===== config.mk =====
export PLATFORM = ihp-sg13g2
export DESIGN_NAME = prio_enc8_3_flat
export DESIGN_NICKNAME = d
export VERILOG_FILES = /design/src/rtl/prio_enc8_3_pkg.sv /design/src/rtl/prio_enc8_3_if.sv /design/src/rtl/prio_enc8_3_enc.sv /design/src/rtl/prio_enc8_3.sv /design/src/flat_wrapper.sv
export SDC_FILE = /design/constraint.sdc
export NUM_CORES = 1
export LEC_CHECK = 0
export BUFFER_PORTS_ARGS = -buffer_cell sg13g2_buf_2
export CAP_MARGIN = 25
export CORE_MARGIN = 20
export CORE_UTILIZATION = 40
export CTS_CLUSTER_DIAMETER = 100
export DETAILED_ROUTE_END_ITERATION = 12
export PLACE_DENSITY = 0.76
export SYNTH_ARGS = -nofsm -noshare
export SYNTH_HDL_FRONTEND = slang
export SYNTH_SLANG_ARGS = --single-unit

===== constraint.sdc =====
create_clock -name clk -period 1.05 [get_ports clk]
set_clock_uncertainty 0.1 [all_clocks]
set_input_delay 0.105 -clock clk [delete_from_list [all_inputs] [get_ports clk]]
set_output_delay 0.105 -clock clk [all_outputs]
set_load 0.05 [all_outputs]

===== src/rtl/prio_enc8_3_pkg.sv =====
// rtl/prio_enc8_3_pkg.sv - shared types, sizes and helpers for the priority encoder
package prio_enc_pkg;

    localparam int NUM_SRC = 8;
    localparam int CODE_W  = 3;

    typedef enum logic {
        IDLE    = 1'b0,
        PRESENT = 1'b1
    } enc_state_t;

    function automatic logic [NUM_SRC-1:0] onehot8(input logic [CODE_W-1:0] code);
        logic [NUM_SRC-1:0] v;
        v       = '0;
        v[code] = 1'b1;
        return v;
    endfunction

endpackage


===== src/rtl/prio_enc8_3_if.sv =====
// rtl/prio_enc8_3_if.sv - valid/ready code handshake between encoder and dispatcher
interface prio_enc8_3_if
    import prio_enc_pkg::*;
    ();

    logic              code_valid;
    logic [CODE_W-1:0] code;
    logic              code_ready;

    modport master (
        output code_valid,
        output code,
        input  code_ready
    );

    modport slave (
        input  code_valid,
        input  code,
        output code_ready
    );

endinterface


===== src/rtl/prio_enc8_3_enc.sv =====
// rtl/prio_enc8_3_enc.sv - combinational highest-index-wins encoder over the pending vector
module prio_enc8
    import prio_enc_pkg::*;
(
    input  logic [NUM_SRC-1:0] pend_i,
    output logic [CODE_W-1:0]  idx_o,
    output logic               any_o
);

    // Ascending scan so the last hit, the highest index, wins.
    always_comb begin
        idx_o = '0;
        for (int i = 0; i < NUM_SRC; i++) begin
            if (pend_i[i]) begin
                idx_o = CODE_W'(i);
            end
        end
    end

    assign any_o = |pend_i;

endmodule


===== src/rtl/prio_enc8_3.sv =====
// rtl/prio_enc8_3.sv - registered 8-to-3 priority encoder with event capture and handshake
module prio_enc8_3
    import prio_enc_pkg::*;
#(
    parameter bit EDGE_MODE = 1'b1
) (
    input  logic               clk,
    input  logic               rst,
    input  logic               en,
    input  logic [NUM_SRC-1:0] req,
    prio_enc8_3_if.master      code_if,
    output logic [NUM_SRC-1:0] pend,
    output logic               overflow
);

    enc_state_t         state_q, state_d;
    logic [NUM_SRC-1:0] pend_q, pend_d;
    logic [NUM_SRC-1:0] req_q;
    logic [CODE_W-1:0]  code_q, code_d;
    logic               overflow_q, overflow_d;

    logic [NUM_SRC-1:0] set_v;
    logic [NUM_SRC-1:0] clr_v;
    logic [CODE_W-1:0]  enc_idx;
    logic               enc_any;
    logic               accept;

    prio_enc8 u_enc (
        .pend_i (pend_q),
        .idx_o  (enc_idx),
        .any_o  (enc_any)
    );

    assign accept = (state_q == PRESENT) && code_if.code_ready;
    assign set_v  = en ? (EDGE_MODE ? (req & ~req_q) : req) : '0;
    assign clr_v  = accept ? onehot8(code_q) : '0;

    // Set is OR-ed after the clear so an event landing on the accepted line survives.
    assign pend_d     = (pend_q & ~clr_v) | set_v;
    assign overflow_d = |(set_v & pend_q & ~clr_v);

    always_comb begin
        state_d = state_q;
        code_d  = code_q;
        case (state_q)
            IDLE: begin
                if (enc_any) begin
                    code_d  = enc_idx;
                    state_d = PRESENT;
                end
            end
            PRESENT: begin
                if (code_if.code_ready) begin
                    state_d = IDLE;
                end
            end
            default: state_d = IDLE;
        endcase
    end

    always_ff @(posedge clk or posedge rst) begin
        if (rst) begin
            state_q    <= IDLE;
            pend_q     <= '0;
            req_q      <= '0;
            code_q     <= '0;
            overflow_q <= 1'b0;
        end else begin
            state_q    <= state_d;
            pend_q     <= pend_d;
            req_q      <= req;
            code_q     <= code_d;
            overflow_q <= overflow_d;
        end
    end

    assign code_if.code_valid = (state_q == PRESENT);
    assign code_if.code       = code_q;
    assign pend               = pend_q;
    assign overflow           = overflow_q;

endmodule


===== src/flat_wrapper.sv =====
// flat-port wrapper written by rule: the top's interface ports become plain ports
module prio_enc8_3_flat import prio_enc_pkg::*;
#(
    parameter bit EDGE_MODE = 1'b1
)
  (clk, rst, en, req, pend, overflow, code_if_code_valid, code_if_code, code_if_code_ready);
  prio_enc8_3_if code_if_i ();
  input  logic clk;
  input  logic rst;
  input  logic en;
  input  logic [NUM_SRC-1:0] req;
  output logic [NUM_SRC-1:0] pend;
  output logic overflow;
  output wire logic [$bits(code_if_i.code_valid)-1:0] code_if_code_valid;
  output wire logic [$bits(code_if_i.code)-1:0] code_if_code;
  input wire logic [$bits(code_if_i.code_ready)-1:0] code_if_code_ready;
  assign code_if_code_valid = code_if_i.code_valid;
  assign code_if_code = code_if_i.code;
  assign code_if_i.code_ready = code_if_code_ready;
  prio_enc8_3 #(.EDGE_MODE(EDGE_MODE)) u_core (.clk(clk), .rst(rst), .en(en), .req(req), .code_if(code_if_i), .pend(pend), .overflow(overflow));
endmodule

===== ihp-sg13g2_excerpts/config.mk =====
# From ihp-sg13g2/config.mk (excerpt)
# A value set with ?= is a default, which the design's own settings replace.
export DONT_USE_CELLS += \
sg13g2_lgcp_1 \
sg13g2_sighold \
sg13g2_slgcp_1 \
sg13g2_dfrbp_2
export MIN_ROUTING_LAYER    ?= Metal2
export MAX_ROUTING_LAYER    ?= Metal5

===== ihp-sg13g2_excerpts/tech.lef =====
# From ihp-sg13g2/lef/sg13g2_tech.lef (excerpt)
LAYER Metal2
  TYPE ROUTING ;
  DIRECTION VERTICAL ;
  PITCH 0.48 ;
  WIDTH 0.20 ;
END Metal2
LAYER Metal3
  TYPE ROUTING ;
  DIRECTION HORIZONTAL ;
  PITCH 0.42 ;
  WIDTH 0.20 ;
END Metal3
LAYER Metal4
  TYPE ROUTING ;
  DIRECTION VERTICAL ;
  PITCH 0.48 ;
  WIDTH 0.20 ;
END Metal4
LAYER Metal5
  TYPE ROUTING ;
  DIRECTION HORIZONTAL ;
  PITCH 0.42 ;
  WIDTH 0.20 ;
END Metal5
# From ihp-sg13g2/lef/sg13g2_stdcell.lef (excerpt)
SITE CoreSite
  CLASS CORE ;
  SIZE 0.48 BY 3.78 ;
END CoreSite

===== ihp-sg13g2_excerpts/setRC.tcl =====
# From ihp-sg13g2/setRC.tcl (excerpt)
# kohm/um and pF/um, for estimates until the routed wires are extracted.
set_layer_rc -layer Metal2 -resistance 2.53519E-03 -capacitance 1.69121E-04
set_layer_rc -layer Metal3 -resistance 1.54329E-03 -capacitance 1.82832E-04
set_layer_rc -layer Metal4 -resistance 6.31424E-04 -capacitance 1.66454E-04
set_layer_rc -layer Metal5 -resistance 6.84051E-04 -capacitance 8.57431E-05
set_wire_rc -signal -resistance 2.07259E-03 -capacitance 1.73072E-04
set_wire_rc -clock -resistance 2.48603E-03 -capacitance 1.44812E-04

===== ihp-sg13g2_excerpts/cells.lib =====
/* An excerpt, not the whole library; the values are those that the flow read. Cells: for some kinds
   of gate, the type with the most instances after synthesis (run 1). Some cells of the worst setup
   path after synthesis (run 1) are included. Some of that path's arcs have their delay table, with
   only the index points near the path's slews and loads. The other tables are samples, cut to their
   first index points. Everything else is left out. */
/* ihp-sg13g2/lib/sg13g2_stdcell_typ_1p20V_25C.lib */
library (sg13g2_stdcell_typ_1p20V_25C) {
  delay_model : table_lookup;
  capacitive_load_unit (1,pf);
  leakage_power_unit : "1pW";
  time_unit : "1ns";
  voltage_unit : "1V";
  input_threshold_pct_fall : 50;
  input_threshold_pct_rise : 50;
  nom_temperature : 25;
  nom_voltage : 1.2;
  output_threshold_pct_fall : 50;
  output_threshold_pct_rise : 50;
  slew_lower_threshold_pct_fall : 20;
  slew_lower_threshold_pct_rise : 20;
  slew_upper_threshold_pct_fall : 80;
  slew_upper_threshold_pct_rise : 80;
  operating_conditions (sg13g2_stdcell_typ_1p20V_25C) {
    process : 1;
    temperature : 25;
    voltage : 1.2;
  }
  power_lut_template (POWER_7x7ds1) {
    variable_1 : input_transition_time;
    variable_2 : total_output_net_capacitance;
  }
  lu_table_template (TIMING_DELAY_7x7ds1) {
    variable_1 : input_net_transition;
    variable_2 : total_output_net_capacitance;
  }
  power_lut_template (passive_POWER_7x1ds1) {
    variable_1 : input_transition_time;
  }
  cell (sg13g2_a21oi_2) {
    area : 14.5152;
    pin (Y) {
      direction : "output";
      function : "!((A1*A2)+B1)";
      timing () {
        related_pin : "A1";
        timing_sense : negative_unate;
        timing_type : combinational;
        cell_fall (TIMING_DELAY_7x7ds1) {
          index_1 ("0.0186, 0.0966");
          index_2 ("0.001, 0.0468");
          values ( \
            "0.0360945, 0.133629", \
            "0.0637239, 0.17566" \
          );
        }
      }
    }
    pin (A1) {
      direction : "input";
      capacitance : 0.00581304;
      rise_capacitance : 0.00575811;
      fall_capacitance : 0.00586796;
    }
    pin (A2) {
      direction : "input";
      capacitance : 0.00608028;
      rise_capacitance : 0.00617136;
      fall_capacitance : 0.0059892;
    }
    pin (B1) {
      direction : "input";
      capacitance : 0.00564011;
      rise_capacitance : 0.00578165;
      fall_capacitance : 0.00549856;
    }
  }
  cell (sg13g2_a22oi_1) {
    area : 10.8486;
    cell_leakage_power : 138.865;
    pin (Y) {
      direction : "output";
      function : "!((A1*A2)+(B1*B2))";
    }
    pin (A1) {
      direction : "input";
      capacitance : 0.00310361;
      rise_capacitance : 0.00308057;
      fall_capacitance : 0.00312665;
    }
    pin (A2) {
      direction : "input";
      capacitance : 0.00309569;
      rise_capacitance : 0.00314706;
      fall_capacitance : 0.00304433;
    }
    pin (B1) {
      direction : "input";
      capacitance : 0.00303787;
      rise_capacitance : 0.00317505;
      fall_capacitance : 0.0029007;
    }
    pin (B2) {
      direction : "input";
      capacitance : 0.00301539;
      rise_capacitance : 0.00307879;
      fall_capacitance : 0.002952;
    }
  }
  cell (sg13g2_and3_1) {
    area : 12.7008;
    pin (X) {
      direction : "output";
      function : "(A*B*C)";
      timing () {
        related_pin : "B";
        timing_sense : positive_unate;
        timing_type : combinational;
        cell_rise (TIMING_DELAY_7x7ds1) {
          index_1 ("0.174, 0.3294, 0.6408");
          index_2 ("0.001, 0.0234");
          values ( \
            "0.152556, 0.230409", \
            "0.186527, 0.267492", \
            "0.234867, 0.322889" \
          );
        }
      }
    }
    pin (A) {
      direction : "input";
      capacitance : 0.00253572;
      rise_capacitance : 0.0025286;
      fall_capacitance : 0.00254283;
    }
    pin (B) {
      direction : "input";
      capacitance : 0.00251441;
      rise_capacitance : 0.00255653;
      fall_capacitance : 0.00247229;
    }
    pin (C) {
      direction : "input";
      capacitance : 0.00252248;
      rise_capacitance : 0.00257661;
      fall_capacitance : 0.00246835;
    }
  }
  cell (sg13g2_and4_1) {
    area : 14.5152;
    pin (X) {
      direction : "output";
      function : "(A*B*C*D)";
      timing () {
        related_pin : "D";
        timing_sense : positive_unate;
        timing_type : combinational;
        cell_rise (TIMING_DELAY_7x7ds1) {
          index_1 ("0.0186, 0.0966");
          index_2 ("0.001, 0.0234");
          values ( \
            "0.139669, 0.222515", \
            "0.167619, 0.250848" \
          );
        }
      }
    }
    pin (A) {
      direction : "input";
      capacitance : 0.00236977;
      rise_capacitance : 0.0023564;
      fall_capacitance : 0.00238314;
    }
    pin (B) {
      direction : "input";
      capacitance : 0.00249579;
      rise_capacitance : 0.00253026;
      fall_capacitance : 0.00246131;
    }
    pin (C) {
      direction : "input";
      capacitance : 0.00249119;
      rise_capacitance : 0.00253497;
      fall_capacitance : 0.00244741;
    }
    pin (D) {
      direction : "input";
      capacitance : 0.00249915;
      rise_capacitance : 0.00255237;
      fall_capacitance : 0.00244592;
    }
  }
  cell (sg13g2_dfrbpq_1) {
    area : 48.9888;
    cell_leakage_power : 510.516;
    pin (Q) {
      direction : "output";
      function : "IQ";
      timing () {
        related_pin : "CLK";
        timing_sense : non_unate;
        timing_type : rising_edge;
        cell_rise (TIMING_DELAY_7x7ds1) {
          index_1 ("0.0186, 0.0966, 0.174");
          index_2 ("0.0648, 0.108");
          values ( \
            "0.336742, 0.456284", \
            "0.374646, 0.494267", \
            "0.400172, 0.519756" \
          );
        }
      }
    }
    pin (CLK) {
      direction : "input";
      capacitance : 0.00276968;
      rise_capacitance : 0.00296935;
      fall_capacitance : 0.00253673;
      internal_power () {
        rise_power (passive_POWER_7x1ds1) {
          index_1 ("0.0186, 0.0966");
          values ( \
            "0.0110468, 0.0106605" \
          );
        }
      }
    }
    pin (D) {
      direction : "input";
      capacitance : 0.00141962;
      rise_capacitance : 0.00140953;
      fall_capacitance : 0.00142972;
    }
    pin (RESET_B) {
      direction : "input";
      capacitance : 0.00508666;
      rise_capacitance : 0.00509659;
      fall_capacitance : 0.00507838;
    }
    ff (IQ,IQN) {
      clear : "RESET_B'";
      clocked_on : "CLK";
      next_state : "D";
    }
  }
  cell (sg13g2_inv_1) {
    area : 5.4432;
    cell_leakage_power : 63.0032;
    pin (Y) {
      direction : "output";
      function : "!(A)";
    }
    pin (A) {
      direction : "input";
      capacitance : 0.00286745;
      rise_capacitance : 0.0029192;
      fall_capacitance : 0.00281571;
    }
  }
  cell (sg13g2_nand3_1) {
    area : 9.072;
    cell_leakage_power : 87.1848;
    pin (Y) {
      direction : "output";
      function : "!(A*B*C)";
      timing () {
        related_pin : "C";
        timing_sense : negative_unate;
        timing_type : combinational;
        cell_rise (TIMING_DELAY_7x7ds1) {
          index_1 ("0.0186, 0.0966, 0.174, 0.3294");
          index_2 ("0.001, 0.0234");
          values ( \
            "0.0313866, 0.0958941", \
            "0.0617536, 0.139592", \
            "0.0792797, 0.175198", \
            "0.102656, 0.231595" \
          );
        }
        cell_fall (TIMING_DELAY_7x7ds1) {
          index_1 ("0.0186, 0.0966, 0.174");
          index_2 ("0.001, 0.0234");
          values ( \
            "0.0571511, 0.192513", \
            "0.0828929, 0.223763", \
            "0.099889, 0.250183" \
          );
        }
      }
    }
    pin (A) {
      direction : "input";
      capacitance : 0.00287977;
      rise_capacitance : 0.00291574;
      fall_capacitance : 0.0028438;
    }
    pin (B) {
      direction : "input";
      capacitance : 0.00300949;
      rise_capacitance : 0.00311491;
      fall_capacitance : 0.00290407;
    }
    pin (C) {
      direction : "input";
      capacitance : 0.00297917;
      rise_capacitance : 0.00310025;
      fall_capacitance : 0.00285809;
    }
  }
  cell (sg13g2_nor2b_1) {
    area : 9.072;
    cell_leakage_power : 130.258;
    pin (Y) {
      direction : "output";
      function : "!(A+!B_N)";
      internal_power () {
        related_pin : "B_N";
        rise_power (POWER_7x7ds1) {
          index_1 ("0.0186, 0.0966, 0.174");
          index_2 ("0.001, 0.0234");
          values ( \
            "0.00436584, 0.0045332", \
            "0.00426615, 0.00448037", \
            "0.00423278, 0.00442954" \
          );
        }
      }
    }
    pin (A) {
      direction : "input";
      capacitance : 0.00292348;
      rise_capacitance : 0.00299738;
      fall_capacitance : 0.00284958;
    }
    pin (B_N) {
      direction : "input";
      capacitance : 0.00226593;
      rise_capacitance : 0.00229613;
      fall_capacitance : 0.00223574;
    }
  }
}

Use of the excerpt's cells after synthesis (run 1)
Instances and area: dfrbpq_1 (number 21, area 1028.8 um^2); inv_1 (number 12, area 65.3 um^2); nor2b_1 (number 9, area 81.6 um^2); nand3_1 (number 8, area 72.6 um^2); a22oi_1 (number 7, area 75.9 um^2); and4_1 (number 2, area 29.0 um^2); a21oi_2 (number 1, area 14.5 um^2); and3_1 (number 1, area 12.7 um^2); other types (10) (number 30, area 270.3 um^2); all cells (number 91, area 1650.8 um^2).

Slew, load and delay along the worst setup path after synthesis (run 1)
No wires, ideal clock.

Path type: flip-flop to flip-flop. Clock arrival at the launching flip-flop: 0.0000 ns.

Arcs: dfrbpq_1 (pins CLK->Q, transitions rise->rise, slew at the input 0.0000 ns, fanout 7, output load 0.0687 pF, cell delay 0.3384 ns); and3_1 (pins B->X, transitions rise->rise, slew at the input 0.2845 ns, fanout 4, output load 0.0121 pF, cell delay 0.2164 ns); nand3_1 (pins C->Y, transitions rise->fall, slew at the input 0.0715 ns, fanout 2, output load 0.0058 pF, cell delay 0.1042 ns); nand3_1 (pins C->Y, transitions fall->rise, slew at the input 0.1124 ns, fanout 1, output load 0.0026 pF, cell delay 0.0710 ns); and4_1 (pins D->X, transitions rise->rise, slew at the input 0.0589 ns, fanout 1, output load 0.0058 pF, cell delay 0.1718 ns); a21oi_2 (pins A1->Y, transitions rise->fall, slew at the input 0.0496 ns, fanout 1, output load 0.0014 pF, cell delay 0.0480 ns).

Arrival: 0.9497 ns. Required time: 0.8285 ns. Setup slack: -0.1212 ns.

==> impl_metrics.tcl, run 1 <==
set metrics [dict create \
    grt_pass1_wl_mm 5.299 \
    fin_util_pct 57.05 \
    grt_max_degree 9 \
    syn2layout_area_growth_pct 33.41 \
    drc 0 \
    cts_tree "done" \
    clk_latency_ns 0.20 \
    drv_fanout 0 \
    fin_cells 145 \
    reg2regPathDepth 5 \
    synth_cell_type_count 18 \
    final_layout_size_suffix_gt1_share_pct 26.90 \
    grt_overflow 0 \
    cts.sinks 21 \
    ys_seq_elements 21 \
    io_buffers 24 \
    grt_usage_pct 4.605 \
    core_area_sq_mm 0.003861 \
    hpwlAfterDp_mm 2.737 \
    routedWlPerCell_microns 23.68 \
    critPathLaunchType "flip-flop" \
    period_needed_ns 1.021 \
    multi_input_area_sq_um 589.7 \
    final_cell_mix "29 x buf_2, 17 x dfrbpq_1, 15 x inv_1" \
    synth.avg_cell_area_sq_um 18.14 \
    cts.clk_slew.worst_paths_ns 0.07 \
    grt_pass1_vias 840 \
    rsz0062_at_grt "true" \
    die_area_sq_mm 0.01087 \
    worstHoldStart "code_if_code_ready" \
    wirelength_mm 3.434 \
    final_common_cell "buf_2" \
    hold_class "input port to flip-flop" \
    wl_metal4_microns 55 \
    antenna_found_initial 0 \
    dp_cells 127 \
    cap_violations 0 \
    whs_ns 0.02040 \
    cp_data_required_time_ns 1.05 \
    reg2reg_to "u_core.overflow" \
    ff2ff_setup_slack_ns 0.03 \
    worst_slack_ns 0.02911 \
    rows 16 \
    path_max_fanout 4 \
    synthesis.nets 103 \
    place_area_sq_mm 0.001963 \
    layout.nets 156 \
    finalMaxSlewViolations 0 \
    fin_area_sq_mm 0.002203 \
    die_y_microns 104.2 \
    fmax_mhz 979.5 \
    fill_cells 203 \
    setup_violations 0 \
    via_count 817 \
    diodes 0 \
    ir_drop_mv 5.567 \
    start_util_pct 42.76 \
    worst_pin_slew_ns 0.2321 \
    ys_warn_count 1 \
    reg2reg_from "u_core.code_if.code[1]" \
    whs_path_depth 3 \
    cts_buffers 5 \
    finalHoldViolCount 0 \
    syn-instance-count 91 \
    htreeDepth 2 \
    place_ws_ns 0.03527 \
    cts.root.buffer_cell "buf_2" \
    syn_area_sq_mm 0.001651 \
    path_class "flip-flop to flip-flop" \
    drtAntennaViolNets 0 \
    place.gp.congestion 0.5057 \
    worstPathArrival_ns 1.02 \
    leakage_uw 0.1182 \
    status "complete, no violations" \
    ys_seq_area_share_pct 62.32 \
    clock_path_buffers 2 \
    slew_headroom_pct 90.74 \
    io_pins 25 \
    wl_metal2_mm 1.874 \
    taps 0 \
    first_pass_iters 4 \
    layout.area.seq_sq_mm 0.001036 \
    whs_endpoint "u_core.code_if.code_valid" \
    powerDensity_mw_per_mm2 1249 \
    drtIter0Drc 58 \
    wl_metal3_mm 1.504 \
    avgViaCountPerCell 5.634 \
    fin_crit_sh_pct 97.23 \
    fp.dieW_microns 104.2 \
    critPathCaptureType "flip-flop" \
]
[worst max path at each step]
stage	start	to	slack (ns)	cells after the start
after floorplan	u_core.code_if.code_valid	u_core.overflow	-0.0002	5
after global placement	u_core.pend[5]	u_core.code_if.code[1]	0.05	4
after detailed placement	u_core.code_if.code[1]	u_core.overflow	0.04	5
after CTS	u_core.pend[3]	u_core.code_if.code[0]	0.02	3
after global routing	u_core.code_if.code[1]	u_core.overflow	-0.07	5
final	u_core.code_if.code[1]	u_core.overflow	0.03	5
[cell families (layout without fill, tap and decap cells)]
family	count (synthesis)	count (layout)	synth area share (%)
DFF	21	21	62.32
and+or+nand+nor	40	40	22.75
buffers and inverters	12	66	3.957
AOI/OAI and AO/OA	18	18	10.97
[registers in the layout, summed over array words and instances (netlist names)]
name / cells
u_core.pend: 8
u_core.overflow: 1
u_core.code_if.code_valid: 1
u_core.code_if.code: 3
u_core.req_q: 8
[timing repair]
item	4_1_cts	5_1_grt
setup buffers	0	2
setup endpoints to repair	0	4
endpoints found under the hold margin	8	0
gates resized for setup	0	4
hold buffers	8	0
[per-stage QoR]
step | total power (uW) | setup TNS, ns
4_1_cts | 2724 | 0
6_report | 2752 | 0
3_3_place_gp | 2401 | 0
2_1_floorplan | 2087 | -0.0002169
3_5_place_dp | 2430 | 0
5_1_grt | 2882 | -0.07210
[power by group]
part           internal, uW  switching (uW)
clock network           104             177
logic                   338             683
registers              1340             108
[worst max-delay path: stages, from the launching register on]
cell and delay, ns:
dfrbpq_2 0.21, nand3b_1 0.17, o21ai_1 0.15, or2_1 0.10, and4_1 0.15, a21oi_2 0.05
[synthesized netlist by cell type]
| cell | count | area (sq um) |
|---|---|---|
| dfrbpq_1 | 21 | 1029 |
| inv_1 | 12 | 65.32 |
| nor2b_1 | 9 | 81.65 |
| nand3_1 | 8 | 72.58 |
| a22oi_1 | 7 | 75.94 |
| nand2b_1 | 7 | 63.50 |
| o21ai_1 | 7 | 63.50 |
| a21oi_1 | 3 | 27.22 |
| nand2_1 | 3 | 21.77 |
| nor2_1 | 3 | 21.77 |
| and4_1 | 2 | 29.03 |
| nor3_1 | 2 | 18.14 |
| nor4_1 | 2 | 21.77 |
| a21oi_2 | 1 | 14.52 |
| and3_1 | 1 | 12.70 |
| nand3b_1 | 1 | 12.70 |
| or2_1 | 1 | 9.072 |
| or2_2 | 1 | 10.89 |
[final cells by class]
cell class              instances  area share (%)
flip-flops and latches         21           47.03
multi-input cells              58           26.77
repair buffers                 46           20.43
inverters                      12           2.965
clock buffers                   5           2.059
clock inverters                 3          0.7414
[routing by layer]
metal | vias to the layer above | part of all wire (%) | track usage, %
Metal4 | 0 | 1.6 | 0
Metal5 | - | 0 | 0
Metal1 | 434 | - | -
Metal3 | 22 | 44 | 7.131
Metal2 | 361 | 55 | 11.93
No activity file was read; power rests on OpenSTA's default activity.
==> run 2, diff against run 1 <==
--- a/config.mk
+++ b/config.mk
@@ -9,9 +9,9 @@
 export CAP_MARGIN = 25
 export CORE_MARGIN = 20
 export CORE_UTILIZATION = 40
-export CTS_CLUSTER_DIAMETER = 100
 export DETAILED_ROUTE_END_ITERATION = 12
 export PLACE_DENSITY = 0.76
+export REMOVE_ABC_BUFFERS = 1
 export SYNTH_ARGS = -nofsm -noshare
 export SYNTH_HDL_FRONTEND = slang
 export SYNTH_SLANG_ARGS = --single-unit
==> run 2 against run 1 <==
Power grew 0.81%; worst hold slack gained 0.019 ns; worst setup slack got worse by 0.022 ns; highest routed layer unchanged; count of clock-buffer cells in the layout stayed put; critical path type unchanged; cell count increased by 2.8%; wire length increased by 3.6%; core utilization rose by 1.2 points; non-clock buffer count increased by 4.
==> impl_metrics.tcl, run 2 (synthesized netlist as in run 1, its figures left out) <==
set metrics [dict create \
    swShare_pct 35.17 \
    fin_area_sq_mm 0.002250 \
    layout.nets 160 \
    period_needed_ns 1.043 \
    cts.clk_slew.worst_paths_ns 0.07 \
    setup_violations 0 \
    fill_cells 204 \
    fin_util_pct 58.27 \
    status "complete, no violations" \
    io_buffers 24 \
    fp.dieW_microns 104.2 \
    drc 0 \
    cp_data_required_time_ns 1.04 \
    clock_power_share_pct 10.1 \
    cpMaxStageDelayCell "dfrbpq_2" \
    cpPeakStageDelay_ns 0.21 \
    reg2reg_from "u_core.code_if.code[1]" \
    drv_fanout 0 \
    htreeDepth 2 \
    taps 0 \
    fin_cells 149 \
    diodes 0 \
    path_max_fanout 4 \
    cts_tree "done" \
    final_cell_mix "31 x buf_2, 19 x dfrbpq_1, 15 x inv_1" \
    wl_metal2_mm 1.802 \
    leakage_uw 0.1158 \
    avgViaCountPerCell 5.664 \
    antenna_found_initial 0 \
    ff2ff_setup_slack_ns 0.007 \
    path_cells "nand3b_1, o21ai_1, or2_1, and4_1, a21oi_2" \
    worstHoldStart "en" \
    place_area_sq_mm 0.001963 \
    reg2regPathDepth 5 \
    p_seq_share_pct 51.9 \
    drtAntennaViolNets 0 \
    rsz0062_at_grt "true" \
    final_common_cell "buf_2" \
    critPathCaptureType "flip-flop" \
    path_class "flip-flop to flip-flop" \
    grt_max_degree 9 \
    cts_buffers 5 \
    wirelength_mm 3.559 \
    place.gp.congestion 0.4999 \
    grt_overflow 0 \
    dp_cells 126 \
    whs_endpoint "u_core.overflow" \
    cts.root.buffer_cell "buf_2" \
    grt_usage_pct 4.731 \
    whs_ns 0.03985 \
    cts.sinks 21 \
    powerDensity_mw_per_mm2 1233 \
    via_count 844 \
    worstPathArrival_ns 1.04 \
    worst_pin_slew_ns 0.1866 \
    cellInternalPower_uw 1798 \
    critPathLaunchType "flip-flop" \
    crit_family "simple AND/OR/NAND/NOR gates" \
    wl_metal3_mm 1.580 \
    hold_class "input port to flip-flop" \
    reg2reg_to "u_core.overflow" \
    power_frac_comb_pct 38.0 \
    grt_pass1_vias 841 \
    final_layout_size_suffix_gt1_share_pct 26.85 \
    rows 16 \
    critPathLaunch "u_core.code_if.code[1]" \
    fin_crit_sh_pct 99.29 \
    wl_metal4_microns 176 \
    ir_drop_mv 8.644 \
    start_util_pct 42.76 \
    finalMaxSlewViolations 0 \
    cap_violations 0 \
    slew_headroom_pct 92.56 \
    core_area_sq_mm 0.003861 \
    p_sw_uw 975.7 \
    fmax_mhz 959.2 \
    syn2layout_area_growth_pct 36.26 \
    drtIter0Drc 81 \
    hpwlAfterDp_mm 2.586 \
    die_y_microns 104.2 \
    die_area_sq_mm 0.01087 \
    critical_path_buf_inv_count 0 \
    first_pass_iters 4 \
    whs_path_depth 3 \
    clock_path_buffers 2 \
    finalHoldViolCount 0 \
    clk_latency_ns 0.21 \
    routedWlPerCell_microns 23.89 \
    io_pins 25 \
    grt_pass1_wl_mm 5.256 \
]
==> run 2: cell types whose count changed in the layout (fill, tap and decap cells not counted), sizes merged <==
cell	previous run	this run
dlygate4sd3	8	9
buf	43	46
==> run 2: stage by stage <==
step / setup WS (ns) / setup TNS [ns] / total power [uW]
final: 0.007444 / 0 / 2774
after global routing: -0.07394 / -0.07394 / 2916
after global placement: 0.02428 / 0 / 2401
after detailed placement: -0.003185 / -0.003185 / 2408
after floorplan: -0.1212 / -0.1212 / 2072
after CTS: -0.002515 / -0.002515 / 2735
==> run 2: worst max-delay path by stage <==
stage | slack [ns] | endpoint | cells after the start
CTS | -0.003 | u_core.overflow | 5
detailed placement | -0.003 | u_core.code_if.code[0] | 4
finish | 0.007 | u_core.overflow | 5
floorplan | -0.12 | u_core.overflow | 5
global route | -0.07 | u_core.overflow | 5
global placement | 0.02 | u_core.code_if.code[1] | 4
==> run 2: timing repair <==
action / CTS / global route
pin swaps: 1 / 4
setup buffers: 3 / 4
endpoints found under the setup margin: 3 / 5
hold buffers: 8 / 1
endpoints found under the hold margin: 8 / 1
gates resized for setup: 2 / 5
==> run 2: power by group through the flow <==
| stage | sequential [uW] | combinational [uW] | clock, uW |
|---|---|---|---|
| floorplan | 1810 | 266 | 0 |
| global placement | 1430 | 973 | 0 |
| detailed placement | 1430 | 974 | 0 |
| CTS | 1420 | 1020 | 289 |
| global route | 1460 | 1130 | 327 |
| finish | 1440 | 1050 | 280 |
==> run 2: per-layer routing <==
layer | track usage [%] | vias to the layer above | share of wire, %
Metal1 | - | 444 | -
Metal2 | 11.38 | 377 | 51
Metal5 | 0 | - | 0
Metal4 | 0.3188 | 0 | 4.9
Metal3 | 7.736 | 23 | 44
==> run 2: area by class of cell <==
type / count / area [sq um] / share of cell area [%]
Multi-Input combinational cell: 58 / 584.2 / 25.97
Clock inverter: 3 / 16.33 / 0.7258
Sequential cell: 21 / 1032 / 45.89
Inverter: 12 / 65.32 / 2.903
Timing Repair Buffer: 50 / 506.2 / 22.50
Clock buffer: 5 / 45.36 / 2.016
==> run 2: worst reg2reg max path: stages (launching register included) <==
cell and delay [ns]:
dfrbpq_2 0.21, nand3b_1 0.16, o21ai_1 0.16, or2_1 0.12, and4_1 0.14, a21oi_2 0.05
==> run 3, diff against run 2 <==
--- a/config.mk
+++ b/config.mk
@@ -10,6 +10,7 @@
 export CORE_MARGIN = 20
 export CORE_UTILIZATION = 40
 export DETAILED_ROUTE_END_ITERATION = 12
+export GPL_TIMING_DRIVEN = 0
 export PLACE_DENSITY = 0.76
 export REMOVE_ABC_BUFFERS = 1
 export SYNTH_ARGS = -nofsm -noshare
==> run 3 against run 2 <==
The run now ends with setup timing unresolved; combinational power down 17%; critical endpoint unchanged; power down 3.7%; sequential share of layout area up 2.6 points; die area unchanged; non-clock buffer count down 13; maximum frequency down 1.8%; worst setup slack worse by 0.019 ns; first-iteration DRC count down 60%; largest power group unchanged; flip-flop and latch count unchanged; critical path depth unchanged.
==> impl_metrics.tcl, run 3 (synthesized netlist as in run 1, its figures left out) <==
set metrics [dict create \
    cts.sinks 21 \
    io_buffers 24 \
    first_pass_iters 4 \
    grt_max_degree 9 \
    crit_family "simple AND/OR/NAND/NOR gates" \
    wl_metal3_mm 1.388 \
    worstPathArrival_ns 1.05 \
    cp_data_required_time_ns 1.04 \
    critPathLaunch "u_core.code_if.code[1]" \
    rsz0062_at_grt "true" \
    syn2layout_area_growth_pct 28.90 \
    cts_tree "done" \
    clock_path_buffers 2 \
    drtIter0Drc 32 \
    p_sw_uw 937.9 \
    wl_metal2_mm 1.827 \
    ff2ff_setup_slack_ns -0.01 \
    fin_area_sq_mm 0.002128 \
    routedWlPerCell_microns 23.93 \
    drtAntennaViolNets 0 \
    cpPeakStageDelay_ns 0.21 \
    power_frac_comb_pct 32.7 \
    finalSetupTns_ns -0.01177 \
    antenna_found_initial 0 \
    core_area_sq_mm 0.003861 \
    via_count 747 \
    io_pins 25 \
    powerDensity_mw_per_mm2 1256 \
    cellInternalPower_uw 1735 \
    setup_violations 1 \
    clk_latency_ns 0.20 \
    worstHoldStart "en" \
    htreeDepth 2 \
    fin_crit_sh_pct 101.1 \
    taps 0 \
    place.gp.congestion 0.4980 \
    ir_drop_mv 15.98 \
    grt_pass1_vias 753 \
    cts.clk_slew.worst_paths_ns 0.07 \
    finalPower_uw 2673 \
    diodes 0 \
    drc 0 \
    dp_cells 118 \
    path_class "flip-flop to flip-flop" \
    swShare_pct 35.09 \
    finalMaxSlewViolations 0 \
    cts.root.buffer_cell "buf_2" \
    place_ws_ns -0.06380 \
    final_layout_size_suffix_gt1_share_pct 27.21 \
    reg2reg_from "u_core.code_if.code[1]" \
    hpwlAfterDp_mm 2.393 \
    grt_usage_pct 4.158 \
    critical_path_buf_inv_count 0 \
    layout.nets 147 \
    finalHoldViolCount 0 \
    hold_class "input port to flip-flop" \
    cap_violations 0 \
    fmax_mhz 941.8 \
    path_max_fanout 4 \
    place_area_sq_mm 0.001891 \
    rows 16 \
    critPathCaptureType "flip-flop" \
    die_y_microns 104.2 \
    p_seq_share_pct 56.8 \
    wirelength_mm 3.254 \
    avgViaCountPerCell 5.493 \
    die_area_sq_mm 0.01087 \
    leakage_uw 0.1203 \
    final_cell_mix "29 x buf_2, 19 x dfrbpq_1, 15 x inv_1" \
    wl_metal4_microns 38 \
    cts_buffers 5 \
    path_cells "nand3b_1, o21ai_1, or2_1, and4_1, a21oi_2" \
    slew_headroom_pct 90.93 \
    worst_slack_ns -0.01177 \
    period_needed_ns 1.062 \
    status "finished, violations left" \
    final_common_cell "buf_2" \
    fp.dieW_microns 104.2 \
    fin_cells 136 \
    start_util_pct 42.76 \
    violations "setup timing" \
    cpMaxStageDelayCell "dfrbpq_2" \
    drv_fanout 0 \
    grt_pass1_wl_mm 4.780 \
    critPathLaunchType "flip-flop" \
    grt_overflow 0 \
    clock_power_share_pct 10.5 \
    worst_pin_slew_ns 0.2273 \
]
==> run 3: changes by cell type in the layout (fill, tap and decap cells not counted), sizes merged <==
| cell | previous run | this run |
|---|---|---|
| dlygate4sd3 | 9 | 8 |
| buf | 46 | 34 |
==> run 3: path summary, 6_finish.rpt <==
kind	to	cells after the start
worst max-delay path	u_core.overflow	5
worst min-delay path	u_core.overflow	3
max in group asynchronous	u_core.pend[7]	4
min in group asynchronous	u_core.code_if.code_valid	3
worst max register to register	u_core.overflow	5
worst min register to register	u_core.code_if.code[1]	2
==> run 3: metrics by stage <==
step	hold slack, ns	utilization (%)
global route	0.02882	55.12
finish	0.04542	55.12
detailed placement	0.1040	48.97
floorplan	0.03723	-
CTS	0.02572	54.56
global placement	0.1020	48.40
==> run 3: timing repair <==
| item | CTS | global route |
|---|---|---|
| hold buffers | 8 | 0 |
| gates resized for setup | 3 | 3 |
| pin swaps | 2 | 1 |
| hold endpoints to repair | 9 | 0 |
| setup endpoints to repair | 2 | 4 |
| setup buffers | 2 | 0 |
==> run 3: layer usage <==
layer   global-route usage, %  vias up  part of all wire (%)
Metal1                      -      415                     -
Metal2                  10.52      322                    56
Metal3                  6.626       10                    43
Metal4                      0        0                   1.2
Metal5                      0        -                     0
==> run 3: area by class of cell <==
| type | instances | area (sq um) |
|---|---|---|
| clock inverters | 3 | 16.33 |
| inverters | 12 | 65.32 |
| clock buffers | 5 | 45.36 |
| multi-input cells | 58 | 584.2 |
| repair buffers | 37 | 384.7 |
| flip-flops and latches | 21 | 1032 |
| fillers | 219 | 1733 |
==> run 3: power by group through the flow <==
stage	Combinational, uW	Sequential [uW]	Clock [uW]
CTS	876	1500	285
finish	873	1520	282
detailed placement	823	1520	0
global route	930	1540	315
floorplan	266	1810	0
global placement	808	1510	0
==> run 3: worst min-delay path, delay by kind of cell <==
family | cells | cell delay, ns
AOI/OAI and AO/OA | 1 | 0.03
buffers and inverters | 2 | 0.18
